[config.mk]
export PLATFORM = ihp-sg13g2
export DESIGN_NAME = qam_symbol_packer_4qam
export DESIGN_NICKNAME = d
export VERILOG_FILES = /design/src/rtl/otfs_pkg.sv /design/src/rtl/sync_fifo_fwft.sv /design/src/rtl/qam_symbol_packer_4qam.sv
export SDC_FILE = /design/constraint.sdc
export NUM_CORES = 1
export LEC_CHECK = 0
export ABC_AREA = 1
export BUFFER_PORTS_ARGS = -buffer_cell sg13g2_buf_4
export CORE_MARGIN = 17
export CORE_UTILIZATION = 61
export DETAILED_ROUTE_END_ITERATION = 8
export GPL_TIMING_DRIVEN = 0
export PLACE_DENSITY = 0.79
export SLEW_MARGIN = 20
export SYNTH_ARGS = -nofsm -noshare
export SYNTH_HDL_FRONTEND = slang
export SYNTH_SLANG_ARGS = --single-unit
[constraint.sdc]
create_clock -name Clk -period 1.2 [get_ports Clk]
set_input_delay 0.24 -clock Clk [delete_from_list [all_inputs] [get_ports Clk]]
set_output_delay 0.24 -clock Clk [all_outputs]
set_load 0.01 [all_outputs]
[src/rtl/otfs_pkg.sv]
// Shared OTFS receive-path constants: 4QAM symbol geometry, symbol-index
// encoding and the byte-FIFO entry layout.
package otfs_pkg;

  localparam int QAM_BITS      = 2;
  localparam int SYMS_PER_BYTE = 4;
  localparam int BYTE_W        = 8;

  typedef enum logic [1:0] {
    SYM_RE_NEG_IM_POS = 2'd0,
    SYM_RE_NEG_IM_NEG = 2'd1,
    SYM_RE_POS_IM_POS = 2'd2,
    SYM_RE_POS_IM_NEG = 2'd3
  } qam4_sym_e;

  typedef struct packed {
    logic              last;
    logic [BYTE_W-1:0] data;
  } byte_entry_t;

  // Newest symbol always enters at the LSBs so the first symbol ends up at [7:6].
  function automatic logic [BYTE_W-1:0] pack_sym(
    input logic [BYTE_W-QAM_BITS-1:0] partial,
    input qam4_sym_e                  sym
  );
    return {partial, sym};
  endfunction

endpackage

[src/rtl/sync_fifo_fwft.sv]
// First-word-fall-through synchronous FIFO: the head entry is visible on
// head_data whenever empty is low. DEPTH must be a power of two.
module sync_fifo_fwft #(
  parameter int WIDTH   = 9,
  parameter int DEPTH   = 16,
  parameter int LEVEL_W = 5
) (
  input  logic               Clk,
  input  logic               RstN,
  input  logic               push,
  input  logic [WIDTH-1:0]   push_data,
  input  logic               pop,
  output logic [WIDTH-1:0]   head_data,
  output logic               empty,
  output logic               full,
  output logic [LEVEL_W-1:0] level
);

  localparam int AW = (DEPTH > 1) ? $clog2(DEPTH) : 1;

  logic [WIDTH-1:0]   mem_r [DEPTH];
  logic [AW-1:0]      wr_ptr_r;
  logic [AW-1:0]      rd_ptr_r;
  logic [LEVEL_W-1:0] level_r;
  logic               empty_s;
  logic               full_s;
  logic               do_push_s;
  logic               do_pop_s;

  // Status flags and qualified push/pop; a push into a full FIFO is
  // accepted only when a pop frees the slot at the same edge.
  always_comb begin
    empty_s   = (level_r == {LEVEL_W{1'b0}});
    full_s    = (level_r == LEVEL_W'(DEPTH));
    do_pop_s  = 1'b0;
    do_push_s = 1'b0;
    if (pop && !empty_s) begin
      do_pop_s = 1'b1;
    end else begin
      do_pop_s = 1'b0;
    end
    if (push && (!full_s || do_pop_s)) begin
      do_push_s = 1'b1;
    end else begin
      do_push_s = 1'b0;
    end
  end

  // Storage, pointers and occupancy.
  always_ff @(posedge Clk) begin
    if (!RstN) begin
      for (int i = 0; i < DEPTH; i++) begin
        mem_r[i] <= {WIDTH{1'b0}};
      end
      wr_ptr_r <= {AW{1'b0}};
      rd_ptr_r <= {AW{1'b0}};
      level_r  <= {LEVEL_W{1'b0}};
    end else begin
      if (do_push_s) begin
        mem_r[wr_ptr_r] <= push_data;
        wr_ptr_r        <= wr_ptr_r + AW'(1);
      end
      if (do_pop_s) begin
        rd_ptr_r <= rd_ptr_r + AW'(1);
      end
      case ({do_push_s, do_pop_s})
        2'b10:   level_r <= level_r + LEVEL_W'(1);
        2'b01:   level_r <= level_r - LEVEL_W'(1);
        default: level_r <= level_r;
      endcase
    end
  end

  assign head_data = mem_r[rd_ptr_r];
  assign empty     = empty_s;
  assign full      = full_s;
  assign level     = level_r;

endmodule

[src/rtl/qam_symbol_packer_4qam.sv]
// Packs 4QAM symbol indices MSB-first into bytes, tags frame-final bytes and
// buffers them in an FWFT FIFO. Optional macro PACKER_OVF_CNT_EN adds OverflowCount.
module qam_symbol_packer_4qam
  import otfs_pkg::*;
#(
  parameter int SYMS_PER_FRAME = 64,
  parameter int FIFO_DEPTH     = 16,
  parameter int LEVEL_W        = 5
) (
  input  logic               Clk,
  input  logic               RstN,
  input  logic               QAMDemodDataValid,
  input  logic [4:0]         QAMDemodData,
  output logic               ByteValid,
  input  logic               ByteReady,
  output logic [7:0]         ByteData,
  output logic               ByteLast,
  output logic [LEVEL_W-1:0] FifoLevel,
  output logic               Overflow
`ifdef PACKER_OVF_CNT_EN
  ,
  output logic [15:0]        OverflowCount
`endif
);

  localparam int                 FRAME_W      = $clog2(SYMS_PER_FRAME);
  localparam int                 PART_W       = BYTE_W - QAM_BITS;
  localparam logic [FRAME_W-1:0] FRAME_LAST   = FRAME_W'(SYMS_PER_FRAME - 1);
  localparam logic [1:0]         SYM_CNT_LAST = 2'(SYMS_PER_BYTE - 1);

  logic [1:0]         sym_cnt_r;
  logic [FRAME_W-1:0] frame_cnt_r;
  logic [PART_W-1:0]  shift_r;
  logic               overflow_r;

  qam4_sym_e          sym_s;
  logic               byte_done_s;
  logic               pop_s;
  logic               drop_s;
  byte_entry_t        push_entry_s;
  byte_entry_t        head_entry_s;
  logic               fifo_empty_s;
  logic               fifo_full_s;
  logic [LEVEL_W-1:0] fifo_level_s;

  // Byte completion, FIFO handshake and drop detection.
  always_comb begin
    sym_s             = qam4_sym_e'(QAMDemodData[1:0]);
    push_entry_s.data = pack_sym(shift_r, sym_s);
    push_entry_s.last = (frame_cnt_r == FRAME_LAST);
    pop_s             = !fifo_empty_s && ByteReady;
    if (QAMDemodDataValid && (sym_cnt_r == SYM_CNT_LAST)) begin
      byte_done_s = 1'b1;
    end else begin
      byte_done_s = 1'b0;
    end
    if (byte_done_s && fifo_full_s && !pop_s) begin
      drop_s = 1'b1;
    end else begin
      drop_s = 1'b0;
    end
  end

  // Partial-byte shifter and symbol/frame counters; they advance even when
  // the completed byte is dropped so frame alignment survives an overflow.
  always_ff @(posedge Clk) begin
    if (!RstN) begin
      shift_r     <= {PART_W{1'b0}};
      sym_cnt_r   <= 2'd0;
      frame_cnt_r <= {FRAME_W{1'b0}};
    end else if (QAMDemodDataValid) begin
      if (sym_cnt_r == SYM_CNT_LAST) begin
        shift_r   <= {PART_W{1'b0}};
        sym_cnt_r <= 2'd0;
      end else begin
        shift_r   <= {shift_r[PART_W-QAM_BITS-1:0], sym_s};
        sym_cnt_r <= sym_cnt_r + 2'd1;
      end
      if (frame_cnt_r == FRAME_LAST) begin
        frame_cnt_r <= {FRAME_W{1'b0}};
      end else begin
        frame_cnt_r <= frame_cnt_r + FRAME_W'(1);
      end
    end
  end

  // Sticky overflow flag, cleared only by reset.
  always_ff @(posedge Clk) begin
    if (!RstN) begin
      overflow_r <= 1'b0;
    end else if (drop_s) begin
      overflow_r <= 1'b1;
    end
  end

`ifdef PACKER_OVF_CNT_EN
  logic [15:0] ovf_cnt_r;

  // Saturating dropped-byte counter.
  always_ff @(posedge Clk) begin
    if (!RstN) begin
      ovf_cnt_r <= 16'd0;
    end else if (drop_s && (ovf_cnt_r != 16'hFFFF)) begin
      ovf_cnt_r <= ovf_cnt_r + 16'd1;
    end
  end

  assign OverflowCount = ovf_cnt_r;
`endif

  sync_fifo_fwft #(
    .WIDTH   ($bits(byte_entry_t)),
    .DEPTH   (FIFO_DEPTH),
    .LEVEL_W (LEVEL_W)
  ) u_fifo (
    .Clk       (Clk),
    .RstN      (RstN),
    .push      (byte_done_s),
    .push_data (push_entry_s),
    .pop       (pop_s),
    .head_data (head_entry_s),
    .empty     (fifo_empty_s),
    .full      (fifo_full_s),
    .level     (fifo_level_s)
  );

  assign ByteValid = !fifo_empty_s;
  assign ByteData  = head_entry_s.data;
  assign ByteLast  = head_entry_s.last;
  assign FifoLevel = fifo_level_s;
  assign Overflow  = overflow_r;

endmodule

; ---- Word level (Yosys, flattened, before mapping)
; Memory sizes are Yosys's and may differ from the RTL's. A register that Yosys moved wholly into a read port is not among the register bits.
; Index checks and enable logic that the tools add are counted.
[word_totals]
ff_bits = 28
ram_bits = 144
output_inout_bits = 16
memories = 1
[mem_list]
columns = memory, words, word_bits, rd, rd_clocked_by_memory_dff, wr, line
row1 = u_fifo.mem_r, 16, 9, 1, 1, 16, sync_fifo_fwft.sv:21  ; logic [WIDTH-1:0] mem_r [DEPTH];
[op_classes]
addsub = 6
n_eq_ne = 5
mux = 17
n_reduce_logical = 13
[ops]
columns = op, n
row1 = 4-bit 2-to-1 mux, 3
row2 = 6-bit 2-to-1 mux, 2
row3 = 5-bit one-hot mux with 2 select lines, 1
row4 = 1-bit 2-to-1 mux, 9
row5 = 9-bit 2-to-1 mux, 1
row6 = 9-bit OR reduction, 1
row7 = 4-bit by 1-bit adder with 4-bit output (second input constant), 2
row8 = 6-bit by 1-bit adder with 6-bit output (second input constant), 1
row9 = 6-bit equality test (second input constant), 1
row10 = 1-bit logical AND, 6
row11 = 5-bit by 1-bit adder with 5-bit output (second input constant), 1
row12 = 5-bit equality test (second input constant), 1
row13 = 5-bit zero test, 1
row14 = 5-bit by 1-bit subtractor with 5-bit output (second input constant), 1
row15 = 2-bit equality test (second input constant), 2
row16 = 1-bit zero test, 3
row17 = 2-bit by 1-bit adder with 2-bit output (second input constant), 1
row18 = 2-bit by 1-bit equality test with 1-bit output (second input constant), 1
row19 = 2-bit 2-to-1 mux, 1
row20 = 2-bit nonzero test, 1
row21 = 1-bit logical OR, 1

; ---- Depth between registers and ports, before layout
; Gate-level depths: netlist of run 1.
[depth]
word_depth = 13
mapped_depth = 13

; ---- Hierarchy
; Synthesis of run 1 repeated with hierarchy kept, for this count alone.
[hier_totals]
cells_unflattened = 1015
area_unflattened_um2 = 15981.1
[modules_own_cells]
columns = module, instances, cells_per_inst, area_each_um2, seq_area_each_um2
row1 = sync_fifo_fwft, 1, 937, 14721.9, 7887.2
row2 = qam_symbol_packer_4qam, 1, 78, 1259.2, 734.8

; ---- Worst setup path before layout of run 1
; Ideal clock, no wire load.
[synth_path]
path_type = register to register
startpoint = register u_fifo.level_r[0] (netlist: u_fifo.level[0])
endpoint = register u_fifo.level_r[4] (netlist: u_fifo.level[4])
arrival_ps = 1110
t_required_ps = 1082
setup_slack_ps = -28
stages_incl_launch_ff = 13
synth_period_minus_slack_ps = 1228
cell_sequence = dfrbpq_1 > nor2_2 > nand3_1 > nand3_1 > buf_8 > xnor2_1 > nor2b_2 > nand2_2 > nand2_1 > nand2_2 > nand2_2 > nor2b_2 > nor2b_2
[synth_between]
elab_chain_len = 10
elab_cells_between_ends = 16
cone_classes = add/sub (2) / eq/ne (3) / mux (3) / reduce/logical (8)
[synth_rtl]
columns = item, line
row1 = start: declaration, sync_fifo_fwft.sv:24  ; logic [LEVEL_W-1:0] level_r;
row2 = start signal: assignment, sync_fifo_fwft.sv:57  ; level_r <= {LEVEL_W{1'b0}};
row3 = start signal: assignment, sync_fifo_fwft.sv:67  ; 2'b10: level_r <= level_r + LEVEL_W'(1);
row4 = start signal: assignment, sync_fifo_fwft.sv:68  ; 2'b01: level_r <= level_r - LEVEL_W'(1);
row5 = 5-bit zero test (*), sync_fifo_fwft.sv:33  ; empty_s = (level_r == {LEVEL_W{1'b0}});
row6 = 1-bit zero test (*), -
row7 = via ByteValid, qam_symbol_packer_4qam.sv:14  ; output logic ByteValid,
row8 = 1-bit logical AND, qam_symbol_packer_4qam.sv:51  ; pop_s = !fifo_empty_s && ByteReady;
row9 = 1-bit logical AND (*), sync_fifo_fwft.sv:37  ; if (pop && !empty_s) begin
row10 = 1-bit 2-to-1 mux (*), sync_fifo_fwft.sv:37
row11 = 1-bit logical OR, sync_fifo_fwft.sv:42  ; if (push && (!full_s || do_pop_s)) begin
row12 = 1-bit logical AND, sync_fifo_fwft.sv:42
row13 = 1-bit 2-to-1 mux, sync_fifo_fwft.sv:42
row14 = 2-bit by 1-bit equality test with 1-bit output / 2-bit equality test (equally long branches), sync_fifo_fwft.sv:66  ; case ({do_push_s, do_pop_s})
row15 = 5-bit one-hot mux with 2 select lines / 2-bit nonzero test (equally long branches), -
; The timed path passes the listed nets; every way through them passes the cells marked *.
; A chain may end at the register's enable or synchronous reset.

==> results of run 1 <==
## power by group through the flow
stage | Clock [mW] | Combinational (mW) | Sequential, mW
CTS | 5.93 | 3.35 | 8.20
floorplan | 0 | 1.47 | 8.28
global placement | 0 | 2.27 | 8.28
detailed placement | 0 | 2.42 | 8.28
global route | 6.29 | 3.92 | 8.21
finish | 6.09 | 3.73 | 8.21
## cell type report
class / instances / area [um2]
Sequential cell: 176 / 8638
Multi-Input combinational cell: 671 / 6372
Timing Repair Buffer: 181 / 2787
Fill cell: 621 / 2660
Clock buffer: 49 / 1504
Tie cell: 176 / 1277
Buffer: 51 / 711.2
Inverter: 85 / 511.7
Clock inverter: 16 / 87.09
## cells by family (layout without fill, tap and decap cells)
kind of cell,count (synthesis),in the layout,synth area share
and+or+nand+nor,381,381,0.2031
AOI/OAI and AO/OA,285,285,0.1736
DFF,176,176,0.5581
buffers and inverters,138,382,0.06013
xor gates and xnor gates,5,5,0.004698
other,1,176,0.0004698
## worst max-delay path by stage
stage               startpoint               to  slack [ns]  cells after the start
6_report              register      ByteData[7]       -0.71                     10
5_1_grt               register      ByteData[7]       -0.75                     10
4_1_cts               register      ByteData[3]       -0.62                      9
3_5_place_dp          register      ByteData[2]       -0.75                     11
3_3_place_gp          register      ByteData[2]       -0.51                      9
2_1_floorplan  u_fifo.level[2]  u_fifo.level[4]       0.003                     12
## per-layer routing
metal / track usage / vias to the layer above / wire length, um / share of wire
Metal5: 0 / - / 527 / 0.011
Metal1: - / 4083 / - / -
Metal2: 0.3748 / 4399 / 20730 / 0.42
Metal3: 0.2239 / 1010 / 18920 / 0.39
Metal4: 0.03687 / 69 / 8618 / 0.18
## metrics by stage
step / hold slack (ns) / instance area, um2 / total power [mW] / instances / setup TNS, ns
detailed placement: 0.2812 / 17550 / 10.70 / 1254 / -47.09
finish: 0.1018 / 21890 / 18.02 / 1405 / -37.49
CTS: 0.08432 / 21310 / 17.49 / 1383 / -12.00
global placement: 0.2752 / 17020 / 10.55 / 1181 / -31.77
floorplan: 0.2572 / 16730 / 9.754 / 1161 / 0
global route: 0.09158 / 21890 / 18.42 / 1405 / -47.88
## flip-flops by register name, indices dropped and copies added, names as in the netlist, named ones only
| name | cells |
|---|---|
| u_fifo.mem_r | 144 |
| frame_cnt_r | 6 |
| shift_r | 6 |
| u_fifo.level | 5 |
| u_fifo.rd_ptr_r | 4 |
| u_fifo.wr_ptr_r | 4 |
| sym_cnt_r | 2 |
| Overflow | 1 |
## critical path, cell delays in order, from the launching register on
cell and delay [ns]:
dfrbpq_2 0.23, buf_8 0.10, buf_16 0.07, buf_2 0.13, buf_8 0.12, a21oi_2 0.07, o21ai_1 0.08, nand3_1 0.18
nand3_1 0.13, nand2_1 0.08, buf_4 0.09
## repair_timing
item                                    4_1_cts  5_1_grt
gates resized for setup                     295       81
endpoints found under the setup margin      156      167
pin swaps                                    52       34
hold endpoints to repair                      0        0
setup buffers                                69       29
## cells in the mapped netlist
library cell	n	area [um2]
o21ai_1	207	1878
nand2_1	189	1372
dfrbpq_1	176	8622
nand3_1	80	725.8
inv_1	79	430.0
a21oi_1	59	535.2
buf_1	41	297.6
nand2b_1	30	272.2
nor2_1	26	188.7
nand2_2	20	217.7
nor3_1	18	163.3
a21oi_2	17	246.8
buf_2	7	63.50
nor2_2	6	65.32
inv_2	5	36.29
and2_1	4	36.29
buf_4	3	43.55
nor2b_2	3	38.10
xnor2_1	3	43.55
a22oi_1	2	21.70
buf_8	2	47.17
nor2b_1	2	18.14
xor2_1	2	29.03
and3_1	1	12.70
inv_4	1	10.89
nand4_1	1	10.89
nor3_2	1	16.33
tiehi	1	7.258
==> results.sh, run 1 <==
export IMPL_port_buffers=20
export IMPL_die_area_um2=37310
export IMPL_first_iter_violations=1398
export IMPL_final_common_cell="o21ai_1"
export IMPL_postCtsHoldBufs=0
export IMPL_ant_nets=0
export IMPL_grt_max_degree=17
export IMPL_min_from="QAMDemodData[0]"
export IMPL_r2r_setup_slack_ns=-0.40
export IMPL_via_count=9561
export IMPL_slew_headroom=0.8540
export IMPL_clk_path_buf_depth=3
export IMPL_num_antenna_cells=0
export IMPL_reg2reg_to="u_fifo.mem_r[13][7]"
export IMPL_die_x_um=193.1
export IMPL_synth_distinct_cells=28
export IMPL_seq_power_share=0.455
export IMPL_worst_slew_pin_slew_ns=0.3660
export IMPL_period_needed_ns=1.910
export IMPL_drive_above_1_share=0.2648
export IMPL_drtPass1Iterations=7
export IMPL_switching_share=0.2294
export IMPL_place_ws_ns=-0.7467
export IMPL_reg2reg_from="sym_cnt_r[0]"
export IMPL_outcome="complete, but fails checks"
export IMPL_clk_latency_ns=0.38
export IMPL_fmax_mhz=523.5
export IMPL_endpoint_kind="primary output"
export IMPL_p_int_mw=13.89
export IMPL_grt_pass1_vias=8611
export IMPL_yosys_warnings=1
export IMPL_drv_fanout=1
export IMPL_vias_per_cell=6.805
export IMPL_yosysSeqAreaShare=0.5581
export IMPL_dp_hpwl_um=26780
export IMPL_drc_errors=0
export IMPL_cts_buffers=49
export IMPL_grtUsageTotal=0.1538
export IMPL_p_sw_mw=4.133
export IMPL_fin_nets=1400
export IMPL_p_leak_nw=397.2
export IMPL_peakVddDrop_uv=36310
export IMPL_io_pins=25
export IMPL_routedWlPerCell_um=34.73
export IMPL_p_comb_frac=0.207
export IMPL_min_period_over_period=1.592
export IMPL_min_to="shift_r[0]"
export IMPL_cp_required_ns=0.96
export IMPL_clock_sinks=176
export IMPL_arrival_ns=1.67
export IMPL_cp_start_kind="register"
export IMPL_worstPathMaxFanout=8
export IMPL_layout_common_cells="o21ai_1 (207), tiehi (176), dfrbpq_1 (167)"
export IMPL_fp_row_count=41
export IMPL_finalMaxSlewViolations=0
export IMPL_syn_to_final_growth_pct=41.68
export IMPL_worst_hold_path_num_cells=3
export IMPL_cellPowerDensity_nw_per_um2=823.2
export IMPL_fin_skew_ns=0.01163
export IMPL_synth_cell_area_um2=15450
export IMPL_postSynthAreaPerCell_um2=15.67
export IMPL_antenna_found_initial=0
export IMPL_violations="fanout limit, setup timing"
export IMPL_hold_path_class="primary input to register"
export IMPL_cts_root_buffer="buf_8"
export IMPL_finalSetupViolCount=157
export IMPL_cap_violations=0
export IMPL_pwr_share_clk=0.338
export IMPL_dieHeight_um=193.1
export IMPL_synth_seq_cells=176
export IMPL_drt_wl_total_um=48790
export IMPL_core_um2=24550
export IMPL_syn_inst=986
export IMPL_overflow=0
export IMPL_finish_utilization=0.8916
export IMPL_grt_setup_unrepaired="yes"
export IMPL_n_tap_cell=0
export IMPL_worst_setup_path_type="register to primary output"
export IMPL_start_util=0.6293
export IMPL_cts_htree_levels=5
export IMPL_rr_worst_depth=12
export IMPL_grt_pass1_wl_um=63470
export IMPL_hold_viol=0
export IMPL_gp_congestion=0.5329
export IMPL_setup_slack_ns=-0.7103
export IMPL_clk_pin_slew_worst_paths_ns=0.03
export IMPL_cts_tree="built"
Power figures use the tool's default switching activity.
==> run 2: changes to the inputs <==
Settings changed: CORE_UTILIZATION 61 to 30, PLACE_DENSITY 0.79 to not set.
==> run 2 against run 1 <==
Sequential share of layout area increased by 0.56 points; the flow still finishes with violations (fanout limit, setup timing); clock-buffer cell count unchanged; critical path depth increased by 1; non-clock buffer count fell by 7.
==> results.sh, run 2 (same netlist as run 1, synthesis figures left out) <==
export IMPL_drtPass1Iterations=5
export IMPL_grt_pass1_wl_um=57740
export IMPL_final_area_um2=21580
export IMPL_core_um2=50530
export IMPL_cp_start_kind="register"
export IMPL_fmax_mhz=545.2
export IMPL_arrival_ns=1.59
export IMPL_worst_setup_path_type="register to primary output"
export IMPL_crit_cells=11
export IMPL_hold_path_class="primary input to register"
export IMPL_rr_worst_depth=9
export IMPL_antenna_found_initial=0
export IMPL_slew_headroom=0.8650
export IMPL_drive_above_1_share=0.2661
export IMPL_min_to="shift_r[1]"
export IMPL_dieHeight_um=260.9
export IMPL_gp_congestion=0.4708
export IMPL_critPathBufInv=7
export IMPL_via_count=8172
export IMPL_min_period_over_period=1.529
export IMPL_n_tap_cell=0
export IMPL_p_leak_nw=1971
export IMPL_layout_common_cells="o21ai_1 (207), tiehi (176), dfrbpq_1 (168)"
export IMPL_vias_per_cell=5.845
export IMPL_worstPathMaxFanout=8
export IMPL_first_iter_violations=576
export IMPL_ant_nets=0
export IMPL_slowest_stage="dfrbpq_2"
export IMPL_worst_slew_pin_slew_ns=0.3386
export IMPL_fin_nets=1393
export IMPL_syn_to_final_growth_pct=39.66
export IMPL_r2r_setup_slack_ns=-0.15
export IMPL_drc_errors=0
export IMPL_reg2reg_to="u_fifo.mem_r[3][0]"
export IMPL_io_pins=25
export IMPL_layout_cells_non_filler=1398
export IMPL_reg2reg_from="sym_cnt_r[0]"
export IMPL_drv_fanout=1
export IMPL_finalSetupViolCount=152
export IMPL_dr_max_layer_used="Metal5"
export IMPL_routedWlPerCell_um=28.07
export IMPL_clk_pin_slew_worst_paths_ns=0.03
export IMPL_outcome="complete, but fails checks"
export IMPL_cts_htree_levels=5
export IMPL_overflow=0
export IMPL_endpoint_kind="primary output"
export IMPL_clk_path_buf_depth=3
export IMPL_cp_required_ns=0.96
export IMPL_wl_metal3_um=17160
export IMPL_peakVddDrop_uv=8740
export IMPL_multiInputGateArea_um2=6390
export IMPL_largest_reg_flops=144
export IMPL_clock_sinks=176
export IMPL_die_x_um=260.9
export IMPL_fillers=2976
export IMPL_final_common_cell="o21ai_1"
export IMPL_period_needed_ns=1.834
export IMPL_grt_pass1_vias=8094
export IMPL_critical_path_top_delay_family="buffers and inverters"
export IMPL_numPlacedInstances=1254
export IMPL_violations="fanout limit, setup timing"
export IMPL_fin_skew_ns=0.007881
export IMPL_cts_buffers=49
export IMPL_dp_hpwl_um=28270
export IMPL_fp_row_count=59
export IMPL_cpPeakStageDelay_ns=0.19
export IMPL_grtUsageTotal=0.07397
export IMPL_drt_wl_total_um=39250
export IMPL_finalMaxSlewViolations=0
export IMPL_seq_area_um2=8637
export IMPL_worst_hold_path_num_cells=3
export IMPL_clk_latency_ns=0.37
export IMPL_top_register="u_fifo.mem_r"
export IMPL_reg_top3="u_fifo.mem_r: 144 flops, frame_cnt_r: 6 flops, shift_r: 6 flops"
export IMPL_start_util=0.3058
export IMPL_crit_path_frequent_cell="buf_8"
export IMPL_min_from="QAMDemodData[1]"
export IMPL_cts_root_buffer="buf_8"
export IMPL_cap_violations=0
export IMPL_wl_metal4_um=2637
export IMPL_wl_metal2_um=19400
export IMPL_cellPowerDensity_nw_per_um2=820.8
export IMPL_hold_viol=0
export IMPL_place_area_um2=17550
export IMPL_setup_slack_ns=-0.6343
export IMPL_grt_setup_unrepaired="yes"
export IMPL_num_antenna_cells=0
export IMPL_port_buffers=20
export IMPL_hold_slack_ns=0.08443
export IMPL_postCtsHoldBufs=0
export IMPL_grt_max_degree=17
export IMPL_cts_tree="built"
export IMPL_die_area_um2=68090
export IMPL_path_cells="buf_8 > inv_8 > buf_8 > buf_16 > buf_4 > buf_8 > o21ai_1 > nand3_1 > nand3_1 > nand2_2 > buf_8"
run 2: changes by cell type in the layout (fill, tap and decap cells not counted), sizes merged:
cell / previous run / this run
buf: 281 / 274
run 2: worst max-delay path by stage:
stage	from	endpoint	slack, ns
5_1_grt	register	ByteData[7]	-0.71
2_1_floorplan	u_fifo.level[2]	u_fifo.level[4]	0.003
3_5_place_dp	register	ByteData[6]	-0.78
6_report	register	ByteData[7]	-0.63
3_3_place_gp	register	ByteData[6]	-0.48
4_1_cts	register	ByteData[5]	-0.64
run 2: power by group:
group	switching [mW]	internal [mW]	total, mW
sequential	0.0678	8.14	8.21
combinational	1.87	1.64	3.51
clock	1.99	4.00	5.98
total	3.92	13.8	17.7
run 2: cell type report:
type	count	area share
repair buffers	175	0.1183
plain buffers	50	0.02825
multi-input cells	671	0.2962
clock buffers	49	0.06971
tie cells	176	0.05920
flip-flops and latches	176	0.4003
clock inverters	16	0.004036
inverters	85	0.02405
run 2: worst register-to-register path, stage by stage, from the launching register on:
cell and delay, ns:
dfrbpq_2 0.19, nand3_1 0.12, nor2_2 0.14, nand3_1 0.10
buf_4 0.11, nor2_2 0.12, buf_2 0.13, nand2_2 0.08
buf_8 0.12, o21ai_1 0.11
run 2: timing repair:
action / in CTS / in global routing
gates resized for setup: 296 / 69
setup buffers: 66 / 24
setup endpoints to repair: 157 / 172
pin swaps: 44 / 46
run 2: per-stage QoR:
stage / total power, mW / util / setup slack, ns / TNS, ns
floorplan: 9.754 / - / 0.002563 / 0
global placement: 10.66 / 0.3368 / -0.4797 / -33.02
detailed placement: 10.80 / 0.3472 / -0.7824 / -51.27
CTS: 17.51 / 0.4185 / -0.6401 / -10.84
global route: 18.30 / 0.4270 / -0.7068 / -28.27
finish: 17.71 / 0.4270 / -0.6343 / -13.53
run 2: routing by layer:
layer   track usage  up-vias
Metal2       0.1738     3801
Metal5            0        -
Metal1            -     4051
Metal3       0.1213      308
Metal4     0.006825       12
==> run 3: changes to the inputs <==
Settings changed: HOLD_SLACK_MARGIN set to 0.1.
==> run 3 against run 2 <==
The flow still finishes with violations (fanout limit, setup timing); total power hardly changed; design area is 0.22% higher; sequential share of layout area is 0.087 points lower; clock skew is 0.0013 ns lower; non-clock buffer count is 3 higher; critical path type unchanged; combinational power hardly changed; die area stayed put; clock-buffer cell count stayed put.
==> results.sh, run 3 (same netlist as run 1, synthesis figures left out) <==
export IMPL_outcome="complete, but fails checks"
export IMPL_violations="fanout limit, setup timing"
export IMPL_vias_per_cell=5.822
export IMPL_start_util=0.3058
export IMPL_p_leak_nw=1969
export IMPL_gp_congestion=0.4708
export IMPL_grt_pass1_vias=8114
export IMPL_ant_nets=0
export IMPL_peakVddDrop_uv=8744
export IMPL_hold_slack_ns=0.1611
export IMPL_crit_cells=11
export IMPL_io_pins=25
export IMPL_overflow=0
export IMPL_p_int_mw=13.79
export IMPL_finalSetupViolCount=150
export IMPL_cap_violations=0
export IMPL_worst_slew_pin_slew_ns=0.3330
export IMPL_final_common_cell="o21ai_1"
export IMPL_seq_power_share=0.464
export IMPL_cts_root_buffer="buf_8"
export IMPL_die_x_um=260.9
export IMPL_finish_utilization=0.4280
export IMPL_rr_worst_depth=9
export IMPL_crit_path_frequent_cell="buf_8"
export IMPL_critical_path_top_delay_family="buffers and inverters"
export IMPL_reg_top3="u_fifo.mem_r: 144 flops, frame_cnt_r: 6 flops, shift_r: 6 flops"
export IMPL_reg2reg_from="sym_cnt_r[0]"
export IMPL_layout_cells_non_filler=1401
export IMPL_clk_path_buf_depth=3
export IMPL_routedWlPerCell_um=28.02
export IMPL_hold_path_class="primary input to register"
export IMPL_min_from="QAMDemodDataValid"
export IMPL_cp_start_kind="register"
export IMPL_worst_hold_path_num_cells=4
export IMPL_dp_hpwl_um=28270
export IMPL_fin_skew_ns=0.006585
export IMPL_numPlacedInstances=1254
export IMPL_fmax_mhz=549.2
export IMPL_slew_headroom=0.8672
export IMPL_slowest_stage="dfrbpq_2"
export IMPL_via_count=8156
export IMPL_wl_metal4_um=2822
export IMPL_cts_buffers=49
export IMPL_p_sw_mw=3.923
export IMPL_drc_errors=0
export IMPL_worstPathMaxFanout=8
export IMPL_period_needed_ns=1.821
export IMPL_reg2reg_to="u_fifo.mem_r[3][0]"
export IMPL_clk_pin_slew_worst_paths_ns=0.03
export IMPL_largest_reg_flops=144
export IMPL_grt_max_degree=17
export IMPL_worst_setup_path_type="register to primary output"
export IMPL_fp_row_count=59
export IMPL_endpoint_kind="primary output"
export IMPL_finalMaxSlewViolations=0
export IMPL_arrival_ns=1.58
export IMPL_syn_to_final_growth_pct=39.96
export IMPL_antenna_found_initial=0
export IMPL_hold_viol=0
export IMPL_setup_slack_ns=-0.6208
export IMPL_cts_htree_levels=5
export IMPL_path_cells="buf_8 > inv_8 > buf_8 > buf_16 > buf_4 > buf_8 > o21ai_1 > nand3_1 > nand3_1 > nand2_2 > buf_8"
export IMPL_clk_latency_ns=0.37
export IMPL_grtUsageTotal=0.07418
export IMPL_fin_nets=1396
export IMPL_top_register="u_fifo.mem_r"
export IMPL_die_area_um2=68090
export IMPL_switching_share=0.2214
export IMPL_grt_pass1_wl_um=57920
export IMPL_clock_sinks=176
export IMPL_n_tap_cell=0
export IMPL_critPathBufInv=7
export IMPL_drv_fanout=1
export IMPL_min_period_over_period=1.517
export IMPL_core_um2=50530
export IMPL_drt_wl_total_um=39260
export IMPL_drtPass1Iterations=5
export IMPL_layout_common_cells="o21ai_1 (207), tiehi (176), dfrbpq_1 (168)"
export IMPL_num_antenna_cells=0
export IMPL_cellPowerDensity_nw_per_um2=819.3
export IMPL_cp_required_ns=0.96
export IMPL_cpPeakStageDelay_ns=0.19
export IMPL_wl_metal2_um=19290
export IMPL_pwr_share_clk=0.338
export IMPL_p_comb_frac=0.198
export IMPL_first_iter_violations=549
export IMPL_drive_above_1_share=0.2648
export IMPL_r2r_setup_slack_ns=-0.13
export IMPL_grt_setup_unrepaired="yes"
export IMPL_total_power_mw=17.72
export IMPL_port_buffers=20
export IMPL_cts_tree="built"
export IMPL_dieHeight_um=260.9
export IMPL_min_to="shift_r[1]"
export IMPL_wl_metal3_um=17110
-- run 3: cell count changes in the layout (fill, tap and decap cells not counted) --
cell           before  now
dlygate4sd3_1       0    3
buf_2              26   25
buf_1             102  103
-- run 3: layout make-up --
type	instances	area, um2
fillers	2974	28900
flip-flops and latches	176	8637
multi-input cells	671	6390
repair buffers	178	2600
clock buffers	49	1504
tie cells	176	1277
plain buffers	50	609.6
inverters	85	518.9
clock inverters	16	87.09
-- run 3: metrics by stage --
stage                     setup TNS [ns]  setup slack [ns]  cell area [um2]
final                             -12.52           -0.6208            21620
after global routing              -28.81           -0.7068            21620
after CTS                         -10.84           -0.6401            21190
after detailed placement          -51.27           -0.7824            17550
after global placement            -33.02           -0.4797            17020
after floorplan                        0          0.002563            16730
-- run 3: what timing repair did --
item | CTS | global route
setup buffers | 66 | 24
hold buffers | 3 | 0
gates cloned | 0 | 0
gates resized for setup | 296 | 68
endpoints found under the setup margin | 157 | 172
pin swaps | 44 | 46
endpoints found under the hold margin | 3 | 0
-- run 3: how the worst max path moves through the flow --
stage / slack (ns) / endpoint / from
6_report: -0.62 / ByteData[7] / register
2_1_floorplan: 0.003 / u_fifo.level[4] / u_fifo.level[2]
4_1_cts: -0.64 / ByteData[5] / register
3_3_place_gp: -0.48 / ByteData[6] / register
5_1_grt: -0.71 / ByteData[7] / register
3_5_place_dp: -0.78 / ByteData[6] / register
-- run 3: routing by layer --
layer   track usage  vias to the layer above  share of wire
Metal2       0.1745                     3757           0.49
Metal5            0                        -        0.00089
Metal1            -                     4068              -
Metal4     0.006825                        2          0.072
Metal3       0.1214                      329           0.44
-- run 3: power groups by stage --
stage,Clock (mW),Sequential [mW],Combinational [mW]
3_3_place_gp,0,8.29,2.37
5_1_grt,6.30,8.22,3.79
4_1_cts,6.01,8.20,3.30
3_5_place_dp,0,8.29,2.51
6_report,5.99,8.21,3.51
2_1_floorplan,0,8.28,1.47
-- run 3: tightest hold or removal path, stage by stage --
cell    delay, ns
buf_4        0.06
buf_1        0.09
nor2_1       0.06
nor3_1       0.04
